--- src/rtl/fetch_stage.sv ---
`default_nettype none
// ============================================================================
// Module   : fetch_stage
// Purpose  : Instruction-fetch stage. Owns the program counter, presents it
//            to the instruction cache, captures the same-cycle instruction and
//            buffers {pc, instr, pred} in a small FIFO toward decode with a
//            valid/ready handshake. Redirects from EX flush the queue and
//            restart fetch at the new target.
// Options  : `define FETCH_BTFN_PRED_EN enables a static backward-taken /
//            forward-not-taken predictor for B-type branches. Without it,
//            fetch is strictly sequential and if_pred_taken_o is tied low.
// Ports    : clk_i            clock, all state on the rising edge
//            rst_i            synchronous active-high reset
//            pc_o             fetch address to the instruction cache
//            instr_i          instruction for pc_o, same cycle
//            redirect_i       flush queue and restart fetch at redirect_pc_i
//            redirect_pc_i    redirect target, bits [1:0] ignored
//            if_valid_o       queue head valid
//            if_ready_i       decode accepts the head this cycle
//            if_pc_o          PC of the head entry
//            if_instr_o       instruction of the head entry
//            if_pred_taken_o  head entry was predicted taken
// Revision : 1.0 - initial release
// ============================================================================
module fetch_stage #(
  parameter logic [31:0] RESET_PC = 32'h0000_0000,
  parameter int unsigned QDEPTH   = 2   // power of two, >= 2
) (
  input  logic        clk_i,
  input  logic        rst_i,
  output logic [31:0] pc_o,
  input  logic [31:0] instr_i,
  input  logic        redirect_i,
  input  logic [31:0] redirect_pc_i,
  output logic        if_valid_o,
  input  logic        if_ready_i,
  output logic [31:0] if_pc_o,
  output logic [31:0] if_instr_o,
  output logic        if_pred_taken_o
);

  localparam int unsigned PTR_W = $clog2(QDEPTH);
  localparam int unsigned CNT_W = PTR_W + 1;
  localparam logic [CNT_W-1:0] FULL_CNT  = CNT_W'(QDEPTH);
  localparam logic [CNT_W-1:0] CNT_ONE   = CNT_W'(1);
  localparam logic [PTR_W-1:0] PTR_ONE   = PTR_W'(1);
  localparam logic [31:0]      INSTR_LEN = 32'd4;

  // --------------------------------------------------------------------------
  // Architectural state
  // --------------------------------------------------------------------------
  logic [31:0]      pc_q,     pc_d;
  logic [PTR_W-1:0] rd_ptr_q, rd_ptr_d;
  logic [PTR_W-1:0] wr_ptr_q, wr_ptr_d;
  logic [CNT_W-1:0] count_q,  count_d;

  // Queue storage is deliberately not reset: entries are only observable
  // once count marks them valid.
  logic [31:0] mem_pc_q    [QDEPTH];
  logic [31:0] mem_instr_q [QDEPTH];

  // --------------------------------------------------------------------------
  // Handshake / occupancy
  // --------------------------------------------------------------------------
  logic        q_empty;
  logic        q_full;
  logic        fetch_fire;
  logic        pop;
  logic [31:0] seq_pc;
  logic [31:0] next_pc;
  logic        pred_taken;

  assign q_empty = (count_q == '0);
  assign q_full  = (count_q == FULL_CNT);

  // No pass-through while full: a pop in the same cycle frees a slot that
  // only becomes fetchable on the following cycle. Reset and redirect both
  // suppress the push.
  assign fetch_fire = !q_full && !redirect_i && !rst_i;
  assign pop        = !q_empty && if_ready_i;

  // Sequential successor, wraps naturally at 32 bits.
  assign seq_pc = pc_q + INSTR_LEN;

  // The low two bits of the redirect target are always forced to zero.
  logic unused_redirect_lsbs;
  assign unused_redirect_lsbs = ^redirect_pc_i[1:0];

  // --------------------------------------------------------------------------
  // Next-PC selection
  // --------------------------------------------------------------------------
`ifdef FETCH_BTFN_PRED_EN
  logic        is_bwd_branch;
  logic [31:0] br_offset;
  logic        mem_pred_q [QDEPTH];

  always_comb begin
    // B-type with a negative offset (sign bit = instr[31]) is predicted
    // taken; everything else falls through. EX owns recovery.
    is_bwd_branch = (instr_i[6:0] == 7'b1100011) && instr_i[31];
    br_offset     = {{20{instr_i[31]}}, instr_i[7], instr_i[30:25],
                     instr_i[11:8], 1'b0};
    pred_taken    = is_bwd_branch;
    next_pc       = is_bwd_branch ? (pc_q + br_offset) : seq_pc;
  end

  always_ff @(posedge clk_i) begin
    if (fetch_fire) begin
      mem_pred_q[wr_ptr_q] <= pred_taken;
    end
  end

  assign if_pred_taken_o = mem_pred_q[rd_ptr_q];
`else
  assign pred_taken      = 1'b0;
  assign next_pc         = seq_pc;
  assign if_pred_taken_o = pred_taken;
`endif

  // --------------------------------------------------------------------------
  // Next-state logic for PC, pointers and occupancy
  // --------------------------------------------------------------------------
  always_comb begin
    pc_d     = pc_q;
    rd_ptr_d = rd_ptr_q;
    wr_ptr_d = wr_ptr_q;
    count_d  = count_q;

    if (redirect_i) begin
      // Flush: whatever decode takes this cycle is irrelevant, the queue
      // restarts empty and fetch resumes at the aligned target.
      pc_d     = {redirect_pc_i[31:2], 2'b00};
      rd_ptr_d = '0;
      wr_ptr_d = '0;
      count_d  = '0;
    end else begin
      if (fetch_fire) begin
        pc_d     = next_pc;
        wr_ptr_d = wr_ptr_q + PTR_ONE;
      end
      if (pop) begin
        rd_ptr_d = rd_ptr_q + PTR_ONE;
      end
      unique case ({fetch_fire, pop})
        2'b10:   count_d = count_q + CNT_ONE;
        2'b01:   count_d = count_q - CNT_ONE;
        default: count_d = count_q;
      endcase
    end
  end

  always_ff @(posedge clk_i) begin
    if (rst_i) begin
      pc_q     <= RESET_PC;
      rd_ptr_q <= '0;
      wr_ptr_q <= '0;
      count_q  <= '0;
    end else begin
      pc_q     <= pc_d;
      rd_ptr_q <= rd_ptr_d;
      wr_ptr_q <= wr_ptr_d;
      count_q  <= count_d;
    end
  end

  // --------------------------------------------------------------------------
  // Queue storage write: capture the address and the instruction the cache
  // returned for it in the same cycle.
  // --------------------------------------------------------------------------
  always_ff @(posedge clk_i) begin
    if (fetch_fire) begin
      mem_pc_q[wr_ptr_q]    <= pc_q;
      mem_instr_q[wr_ptr_q] <= instr_i;
    end
  end

  // --------------------------------------------------------------------------
  // Outputs
  // --------------------------------------------------------------------------
  assign pc_o       = pc_q;
  assign if_valid_o = !q_empty;
  assign if_pc_o    = mem_pc_q[rd_ptr_q];
  assign if_instr_o = mem_instr_q[rd_ptr_q];

endmodule
`default_nettype wire

--- config.mk ---
export PLATFORM = ihp-sg13g2
export DESIGN_NAME = fetch_stage
export DESIGN_NICKNAME = d
export VERILOG_FILES = /design/src/rtl/fetch_stage.sv
export SDC_FILE = /design/constraint.sdc
export NUM_CORES = 1
export LEC_CHECK = 0
export ABC_AREA = 0
export BUFFER_PORTS_ARGS = -buffer_cell sg13g2_buf_2
export CAP_MARGIN = 20
export CORE_ASPECT_RATIO = 1.75
export CORE_MARGIN = 17
export CORE_UTILIZATION = 55
export DETAILED_ROUTE_END_ITERATION = 8
export PLACE_DENSITY_LB_ADDON = 0.2
export SETUP_SLACK_MARGIN = 0.15
export SYNTH_ARGS = -nofsm -noshare
export SYNTH_HDL_FRONTEND = slang
export SYNTH_SLANG_ARGS = --single-unit
--- constraint.sdc ---
create_clock -name clk_i -period 2.1 [get_ports clk_i]
set_clock_uncertainty 0.05 [all_clocks]
set_input_delay 0.525 -clock clk_i [delete_from_list [all_inputs] [get_ports clk_i]]
set_output_delay 0.525 -clock clk_i [all_outputs]
set_load 0.01 [all_outputs]
-- Yosys cells after proc, flatten, opt, wreduce, memory -nomap -nowiden
Memories as Yosys holds them, arrays and structs flattened. A register that Yosys moved wholly into a read port is not among the register bits.
Cells that the tools add are included.
- add/sub/neg operators: 5
- reduce and logical (&&, ||, !) cells: 11
- equal/unequal tests: 3
- mux-type cells: 9
- operators with widths (operator ; count):
    $mux W32 ; 2
    $add A32 B3 Y32 const B ; 1
    $mux W1 ; 6
    $eq A2 B2 Y1 const B ; 2
    $logic_not A1 Y1 ; 4
    $pmux W2 S2 ; 1
    $reduce_bool A2 Y1 ; 2
    $logic_and A1 B1 Y1 ; 3
    $add A1 B1 Y1 const B ; 2
    $add A2 B1 Y2 const B ; 1
    $eq A2 B1 Y1 const B ; 1
    $logic_not A2 Y1 ; 1
    $reduce_or A2 Y1 ; 1
    $sub A2 B1 Y2 const B ; 1
- logic and storage cells: 35
- input bits: 68
- output and inout bits: 98
- memories: 2
- register bits after elaboration: 36
- memory bits (writable): 128
- memory list (name ; depth ; width ; read ports ; clocked after Yosys merged registers in ; wr ports ; RTL line ; RTL):
    mem_instr_q ; 2 ; 32 ; 1 ; 1 ; 1 ; 60 ; logic [31:0] mem_instr_q [QDEPTH];
    mem_pc_q ; 2 ; 32 ; 1 ; 1 ; 1 ; 59 ; logic [31:0] mem_pc_q [QDEPTH];

-- Depth between registers and ports, before layout
Gate-level depths: netlist of the first run.
- depth in word-level cells: 6
- depth in mapped cells: 8
- gate-level depth less buffers: 5

-- Worst setup path after synthesis of the first run
OpenSTA, ideal clock, no wires.
- path type: input to register
- start: in redirect_i
- end: reg pc_q[22], in the netlist pc_o[22]
- path buffers: 3
- arrival: 1484 ps
- setup time: 124 ps
- required time: 1926 ps
- stages: 8
- path slack: 442 ps
- path through: buf_4 -> or2_1 -> buf_2 -> nor4_2 -> buf_8 -> nand4_1 -> xor2_1 -> a21oi_1
- word-level cells in the longest chain between the ends: 4
- elaborated cells between the ends (all ways): 5
- classes of those cells: mux: 1; reduce/logical: 4
- RTL lines (what ; RTL line ; RTL):
    start, declared ; 33 ; input logic redirect_i,
    $logic_not A1 Y1 ; 79 ; assign fetch_fire = !q_full && !redirect_i && !rst_i;
    $logic_and A1 B1 Y1 (2 in series) ; 79 ;
    $reduce_bool A2 Y1 (no line) ; -- ;
    end signal, assigned ; 159 ; pc_q <= pc_d;
    end, declared ; 52 ; logic [31:0] pc_q, pc_d;
Several ways; a longest one is shown, not always the timed one.
A chain may end at the register's enable or synchronous reset.

==> impl_metrics.ini, run 1 <==
[layout]
postLayoutCoreUtil_pct = 73.1
area_growth_pct = 30.3
final_area_um2 = 17500
antenna_cells = 0
nNetsFinal = 1025
nFillCells = 1002
drive_gt1_share_pct = 23.0

[global_route]
grt_max_degree = 17
grt_usage_pct = 9.79
antenna_found_initial = 0
grt_pass1_wl_mm = 40.9
grt_pass1_vias = 5851
grt_overflow = 0

[critical_path]
slowest_delay_ns = 0.25
path_class = flip-flop to output pin
critPathArrivalTime_ns = 1.22
r2r_setup_slack_ns = 0.38
cpMaxStageDelayCell = dfrbpq_2
worstPathCellList = buf_8 -> buf_1 -> mux2_1 -> buf_2
path_max_fanout = 8
cp.required_ns = 1.52
worstSetupEndpointType = output pin
cp-start-kind = flip-flop

[synthesis]
synth.most_common_cell = mux2_1
syn_inst = 588
yosys.area.top_type = dfrbpq_1
ys_types = 28
ys_seq_elements = 159
synth-seq-area-share_pct = 57.9
yosysWarnings = 1
syn_area_um2 = 13500
synth.area.top_cells = dfrbpq_1, mux2_1, xor2_1
synth_common_cells = mux2_1, dfrbpq_1, buf_1
synth_area_per_cell_um2 = 22.9
ys.flop_type = dfrbpq_1
yosysTopAreaCellShare_pct = 57.9

[cts]
cts_max_level = 5
cts_root_buf = buf_8
clk_latency_ns = 0.37
clock_sinks = 159
cts_buffer_depth = 3
cts_hold_buffers = 0
path_clk_slew_ns = 0.03
cts-resized-gates = 2
numCtsBuffers = 49
cts_tree = done
cts_setup_buffers = 0

[routing]
route.metal3.wl_mm = 11.6
routed_wl_mm = 26.3
drt-initial-drc-count = 239
routedWlPerCell_um = 27.5
routed.top_layer = Metal4
vias_per_cell = 5.58
ant_nets = 0
vias = 5339
dr_wl_metal4_um = 249
drt_first_pass_iters = 4
metal2_length_mm = 14.5
drc = 0

[sta]
finalSetupViolCount = 0
hold_viol_final = 0
grt_setup_unrepaired = no
fin_crit_sh_pct = 85.2
timing.slew.headroom_pct = 81.2
timing.hold.ws_ns = 0.235
fin_crit_ns = 1.79
worst_slack_ns = 0.310
setup_tns_ns = 0
tightest_slew_ns = 0.472
fanout_violations = 1
fmax_mhz = 559
drv_slew = 0

[die]
die-area_um2 = 36700
core_um2 = 24000
die_w_um = 152
rows = 54
initial_core_util_pct = 56.1
die_h_um = 241
taps = 0
io_pins = 166

[outcome]
violations = fanout limit
run_status = finished with violations

[placed_design]
hpwl_mm = 20.1
post-place-ws_ns = 0.126
gp_congestion = 0.567
placed_area_um2 = 16000
port_buffers = 158

[power_and_ir_drop]
leakagePower_nw = 543
vdd_drop_max_mv = 9.53
p_per_area_nw_per_um2 = 516

[run]
cap_violations = 0

[min_path]
worstHoldPathType = flip-flop to flip-flop
## where the power goes
group          total [mW]  internal (mW)  switching, mW
Clock                3.26           2.26          0.998
Combinational       0.876          0.517          0.358
Sequential           4.92           4.72          0.196
Total                9.05           7.50           1.55
## state kept, by name, indices dropped and copies added, names as in the netlist, named ones only
signal,count
count_q,2
mem_instr_q,64
wr_ptr_q,1
pc_o,30
rd_ptr_q,1
mem_pc_q,60
## cells by family after synthesis
logic type	share of synthesized area (%)
compound gates	3.80
xor+xnor	2.48
buf+inv	3.36
flops	57.9
mux	25.1
other cells	0.108
simple gates	7.32
## per-layer routing
layer	global-route usage, %	up-vias
Metal5	0	-
Metal1	-	2792
Metal3	14.9	78
Metal4	0.0499	0
Metal2	25.6	2469
## critical path: cells and delay by family (launching register included)
family / cells / cell delay (ns)
buf+inv: 3 / 0.39
mux: 1 / 0.21
flops: 1 / 0.25
## cells in the final DEF (no fill, tap or decap), drive strengths merged, types with 13 or more instances in the layout
master,Yosys,final
tiehi,1,159
buf,48,253
nand3,18,18
dfrbpq,159,159
nand2,25,25
mux2,186,186
nor2,15,15
xor2,17,17
a21oi,24,24
o21ai,22,22
nand4,13,13
## per-stage QoR
stage                     power (mW)  std cells
after floorplan                 5.44        750
after global placement          5.77        906
after detailed placement        5.82        906
after CTS                       9.09        956
after global routing            9.34        956
final                           9.05        956
## final cells by class
type / instances / area (um^2) / share of cell area (%)
clock inverter: 1 / 5.44 / 0.0310
inverter: 7 / 38.1 / 0.217
sequential: 159 / 7790 / 44.4
tie: 164 / 1190 / 6.79
timing repair buffer: 204 / 1810 / 10.3
multi-input combinational: 372 / 5210 / 29.7
clock buffer: 49 / 1500 / 8.58
## final timing paths
kind                              from                   endpoint  depth (start not counted)
max                          flip-flop                if_pc_o[28]                          4
min          mem_pc_q[1][23]$_DFFE_PP_  mem_pc_q[1][23]$_DFFE_PP_                          2
max reg2reg       pc_o[2]$_SDFFE_PP0P_      pc_o[26]$_SDFFE_PP0P_                          6
min reg2reg  mem_pc_q[1][23]$_DFFE_PP_  mem_pc_q[1][23]$_DFFE_PP_                          2
No activity file was read; power rests on OpenSTA's default activity.
==> run 2, diff against run 1 <==
Settings changed: RECOVER_POWER set to 25.
Clock period 2.1 ns to 1.65 ns, I/O delays scaled along.
==> run 2 against run 1 <==
The flow still finishes with violations (fanout limit). Non-clock buffer count up 37. Hold slack lost 0.055 ns. Via count up 1.8%. Combinational power increased by 31%. Cell area is 2.7% higher. Critical path depth did not move. Core utilization is 2.0 points higher. Sequential share of layout area down 1.2 points. First-iteration DRC count rose by 14%. Count of clock-buffer cells in the layout did not move. Routed wire length grew 3.1%. Global-route usage grew 0.26 points. Critical path type unchanged. Largest cell class unchanged. Highest routed layer unchanged.
==> impl_metrics.ini, run 2 (same netlist as run 1, synthesis figures left out) <==
[cts]
cts_root_buf = buf_8
cts_buffer_depth = 3
path_clk_slew_ns = 0.03
cts_max_level = 5
cts_hold_buffers = 0
clock_sinks = 159
numCtsBuffers = 49
clk_latency_ns = 0.36
cts_tree = done

[die]
initial_core_util_pct = 56.1
core_um2 = 24000
io_pins = 166
die_h_um = 241
die_w_um = 152
taps = 0
rows = 54
die-area_um2 = 36700

[critical_path]
critPathArrivalTime_ns = 1.06
worst-path-buf-inv = 3
slowest_delay_ns = 0.25
worstPathCellList = buf_2 -> buf_8 -> mux2_1 -> buf_2
crit_family = buffers and inverters
worstSetupEndpointType = output pin
cpMaxStageDelayCell = dfrbpq_2
cp.required_ns = 1.19
cp-start-kind = flip-flop
path_max_fanout = 6
path_class = flip-flop to output pin
path_common_cell = buf_2

[placed_design]
gp_congestion = 0.585
hpwl_mm = 20.9
port_buffers = 158

[global_route]
grt_pass1_wl_mm = 41.7
antenna_found_initial = 0
grt_pass1_vias = 5884
grt_max_degree = 17
grt_overflow = 0
grt_usage_pct = 10.0

[sta]
tightest_slew_ns = 0.266
timing.hold.ws_ns = 0.180
fin_crit_ns = 1.53
timing.slew.headroom_pct = 89.4
drv_slew = 0
fmax_mhz = 655
grt_setup_unrepaired = yes
fin_crit_sh_pct = 92.5
fanout_violations = 1
hold_viol_final = 0
finalSetupViolCount = 0

[layout]
ff_latch_area_um2 = 7790
area_growth_pct = 33.8
top_register = mem_instr_q
final_cell_mix = mux2_1, tiehi, dfrbpq_1
largest_reg_flops = 64
drive_gt1_share_pct = 21.1
multi_input_area_um2 = 5200
nNetsFinal = 1062
nFillCells = 1015
antenna_cells = 0
final_common_cell = mux2_1
postLayoutCoreUtil_pct = 75.0

[routing]
drt_first_pass_iters = 4
routed_wl_mm = 27.1
drt-initial-drc-count = 273
drc = 0
vias_per_cell = 5.47
ant_nets = 0
vias = 5433
routedWlPerCell_um = 27.3

[outcome]
run_status = finished with violations
violations = fanout limit

[power_and_ir_drop]
p_per_area_nw_per_um2 = 642
leakagePower_nw = 514
vdd_drop_max_mv = 7.74

[run]
cap_violations = 0

[min_path]
worstHoldPathType = primary input to flip-flop
run 2: cell count changes in the layout (fill, tap and decap cells not counted), moves of 3 or more:
| cell | previous run | this run |
|---|---|---|
| buf_1 | 36 | 83 |
| buf_16 | 16 | 19 |
| buf_8 | 34 | 42 |
| buf_2 | 166 | 144 |
run 2: timing repair:
item                                    4_1_cts  5_1_grt
setup buffers                                 6        6
pin swaps                                     2        4
resized for setup                            21        8
endpoints found under the setup margin       79       79
run 2: power by group:
| group | internal (mW) | switching (mW) |
|---|---|---|
| Clock | 2.87 | 1.29 |
| Sequential | 6.01 | 0.234 |
| Combinational | 0.673 | 0.479 |
run 2: worst paths after layout:
kind / depth (start not counted) / end / slack [ns] / startpoint
setup / recovery: 4 / if_instr_o[23] / 0.12 / flip-flop
hold / removal: 3 / pc_o[10]$_SDFFE_PP0P_ / 0.18 / redirect_pc_i[10]
setup reg to reg: 8 / pc_o[22]$_SDFFE_PP0P_ / 0.18 / pc_o[2]$_SDFFE_PP0P_
hold reg to reg: 2 / mem_pc_q[1][19]$_DFFE_PP_ / 0.23 / mem_pc_q[1][19]$_DFFE_PP_
run 2: area by class of cell:
class	count	area share [%]
clock buffers	49	8.35
clock inverters	1	0.0302
inverters	7	0.212
multi-input cells	372	28.9
flip-flops and latches	159	43.3
tie cells	164	6.61
repair buffers	241	12.7
run 2: per-stage QoR:
step                TNS (ns)  power, mW  setup WS, ns  area [um^2]  instances
global placement           0       7.35        0.0290        16200        931
CTS                        0       11.6        0.0708        18000        987
floorplan                  0       6.93         0.128        14700        750
detailed placement   -0.0423       7.42       -0.0137        16200        931
global route               0       11.9        0.0462        18000        993
finish                     0       11.6         0.124        18000        993
run 2: per-layer routing:
metal / routed length [um] / vias to the layer above / share of wire (%) / track usage [%]
Metal3: 11200 / 110 / 41 / 14.4
Metal2: 15300 / 2463 / 56 / 27.4
Metal5: 0 / - / 0 / 0
Metal1: - / 2860 / - / -
Metal4: 621 / 0 / 2.3 / 0
run 2: worst reg2reg max path, stage by stage (launching register included):
cell and delay, ns:
dfrbpq_1 0.24, nand3_1 0.10, buf_1 0.14, nor4_1 0.21
buf_8 0.15, buf_8 0.08, nand4_1 0.15, xor2_1 0.14
a21oi_1 0.09
==> run 3, diff against run 2 <==
Settings changed: CORE_UTILIZATION 55 to 56, CTS_BUF_LIST set to sg13g2_buf_8.
==> run 3 against run 2 <==
The flow still finishes with violations (fanout limit). Power fell by 7.6%. Final cell count decreased by 1.1%. Worst setup slack improved by 0.026 ns. Hold slack better by 0.051 ns. Non-clock buffer count fell by 11. Count of clock-buffer cells in the layout unchanged.
==> impl_metrics.ini, run 3 (same netlist as run 1, synthesis figures left out) <==
[critical_path]
cp.required_ns = 1.77
r2r-start = count_q[0]$_SDFFE_PP0P_
cp-start-kind = primary input
worstSetupEndpointType = flip-flop
path_max_fanout = 7
startpoint = rst_i
r2r_end = mem_instr_q[0][25]$_DFFE_PP_
critPathArrivalTime_ns = 1.62
path_class = primary input to flip-flop
rr_worst_depth = 6
critPathCapture = mem_instr_q[0][25]$_DFFE_PP_
r2r_setup_slack_ns = 0.20

[layout]
top_register = mem_instr_q
final_common_cell = mux2_1
nNetsFinal = 1051
final_cell_mix = mux2_1, tiehi, dfrbpq_1
largest_reg_flops = 64
drive_gt1_share_pct = 20.1
antenna_cells = 0
area_growth_pct = 30.2
postLayoutCoreUtil_pct = 75.0

[global_route]
grt_usage_pct = 9.71
grt_overflow = 0
grt_pass1_wl_mm = 40.3
antenna_found_initial = 0
grt_pass1_vias = 5910
grt_max_degree = 17

[die]
initial_core_util_pct = 57.6
die_w_um = 151
io_pins = 166
taps = 0
die-area_um2 = 36200
core_um2 = 23400
rows = 53
die_h_um = 239

[routing]
vias = 5413
dr_wl_metal4_um = 542
drt-initial-drc-count = 243
routedWlPerCell_um = 26.8
ant_nets = 0
drc = 0
metal2_length_mm = 14.1
drt_first_pass_iters = 4
vias_per_cell = 5.51
route.metal3.wl_mm = 11.6
routed_wl_mm = 26.3

[cts]
clk_latency_ns = 0.30
cts_tree = done
cts_hold_buffers = 0
clock_sinks = 159
cts_root_buf = buf_8
numCtsBuffers = 49
cts_max_level = 5
cts_buffer_depth = 3
path_clk_slew_ns = 0.02

[sta]
fmax_mhz = 667
fin_crit_sh_pct = 90.9
hold_viol_final = 0
worst_slack_ns = 0.150
drv_slew = 0
fin_crit_ns = 1.50
grt_setup_unrepaired = yes
tightest_slew_ns = 0.292
finalSetupViolCount = 0
fanout_violations = 1
timing.slew.headroom_pct = 88.3

[power_and_ir_drop]
p_comb_share_pct = 10.5
p_seq_share_pct = 58.5
p_per_area_nw_per_um2 = 610
p_sw_mw = 1.84
vdd_drop_max_mv = 6.63
p_clk_share_pct = 30.9
internal-power_mw = 8.85
switching_share_pct = 17.2
leakagePower_nw = 490
power_mw = 10.7

[placed_design]
post-place-ws_ns = -0.0161
hpwl_mm = 20.5
gp_congestion = 0.571
port_buffers = 158

[min_path]
worstHoldPathType = flip-flop to flip-flop

[outcome]
run_status = finished with violations
violations = fanout limit

[run]
cap_violations = 0
[run 3: per-layer routing]
layer	vias to the layer above	GRT usage, %	part of all wire (%)
Metal5	-	0	0
Metal4	0	0.151	2.1
Metal3	96	15.2	44
Metal2	2478	24.6	54
Metal1	2839	-	-
[run 3: worst min-delay path by stage]
stage / from / endpoint / slack, ns / cells after the start
final: mem_pc_q[1][23]$_DFFE_PP_ / mem_pc_q[1][23]$_DFFE_PP_ / 0.23 / 2
after global routing: redirect_pc_i[10] / pc_o[10]$_SDFFE_PP0P_ / 0.23 / 3
after CTS: rst_i / pc_o[10]$_SDFFE_PP0P_ / 0.22 / 2
after detailed placement: mem_pc_q[1][23]$_DFFE_PP_ / mem_pc_q[1][23]$_DFFE_PP_ / 0.23 / 2
after global placement: mem_pc_q[1][8]$_DFFE_PP_ / mem_pc_q[1][8]$_DFFE_PP_ / 0.23 / 2
after floorplan: mem_pc_q[1][19]$_DFFE_PP_ / mem_pc_q[1][19]$_DFFE_PP_ / 0.21 / 2
[run 3: power by group through the flow]
| stage | logic (mW) | clock network (mW) | registers (mW) |
|---|---|---|---|
| final | 1.13 | 3.30 | 6.25 |
| after global routing | 1.23 | 3.49 | 6.30 |
| after CTS | 1.14 | 3.33 | 6.26 |
| after detailed placement | 1.12 | 0 | 6.30 |
| after global placement | 1.10 | 0 | 6.26 |
| after floorplan | 0.727 | 0 | 6.21 |
[run 3: timing repair]
action	in CTS	in global routing
pin swaps	0	4
gates resized for setup	7	14
endpoints found under the setup margin	55	67
setup buffers	0	6
[run 3: area by class of cell]
| class | instances | area (um^2) |
|---|---|---|
| inverter | 7 | 38.1 |
| timing repair buffer | 230 | 2140 |
| fill | 1000 | 5840 |
| clock inverter | 1 | 5.44 |
| tie | 164 | 1190 |
| sequential | 159 | 7790 |
| clock buffer | 49 | 1160 |
| multi-input combinational | 372 | 5210 |
[run 3: critical path, cell delays in order]
cell      delay (ns)
buf_1           0.12
or2_1           0.19
nand2b_1        0.12
nor2_1          0.11
buf_1           0.21
buf_1           0.26
mux2_1          0.21
[run 3: stage by stage]
stage                     std cells  setup TNS (ns)  cell area (um^2)  hold WS, ns
after floorplan                 750               0             14700        0.213
after global placement          926               0             16200        0.225
after detailed placement        926          -0.195             16200        0.228
after CTS                       976               0             17400        0.220
after global routing            982               0             17500        0.226
final                           982               0             17500        0.230
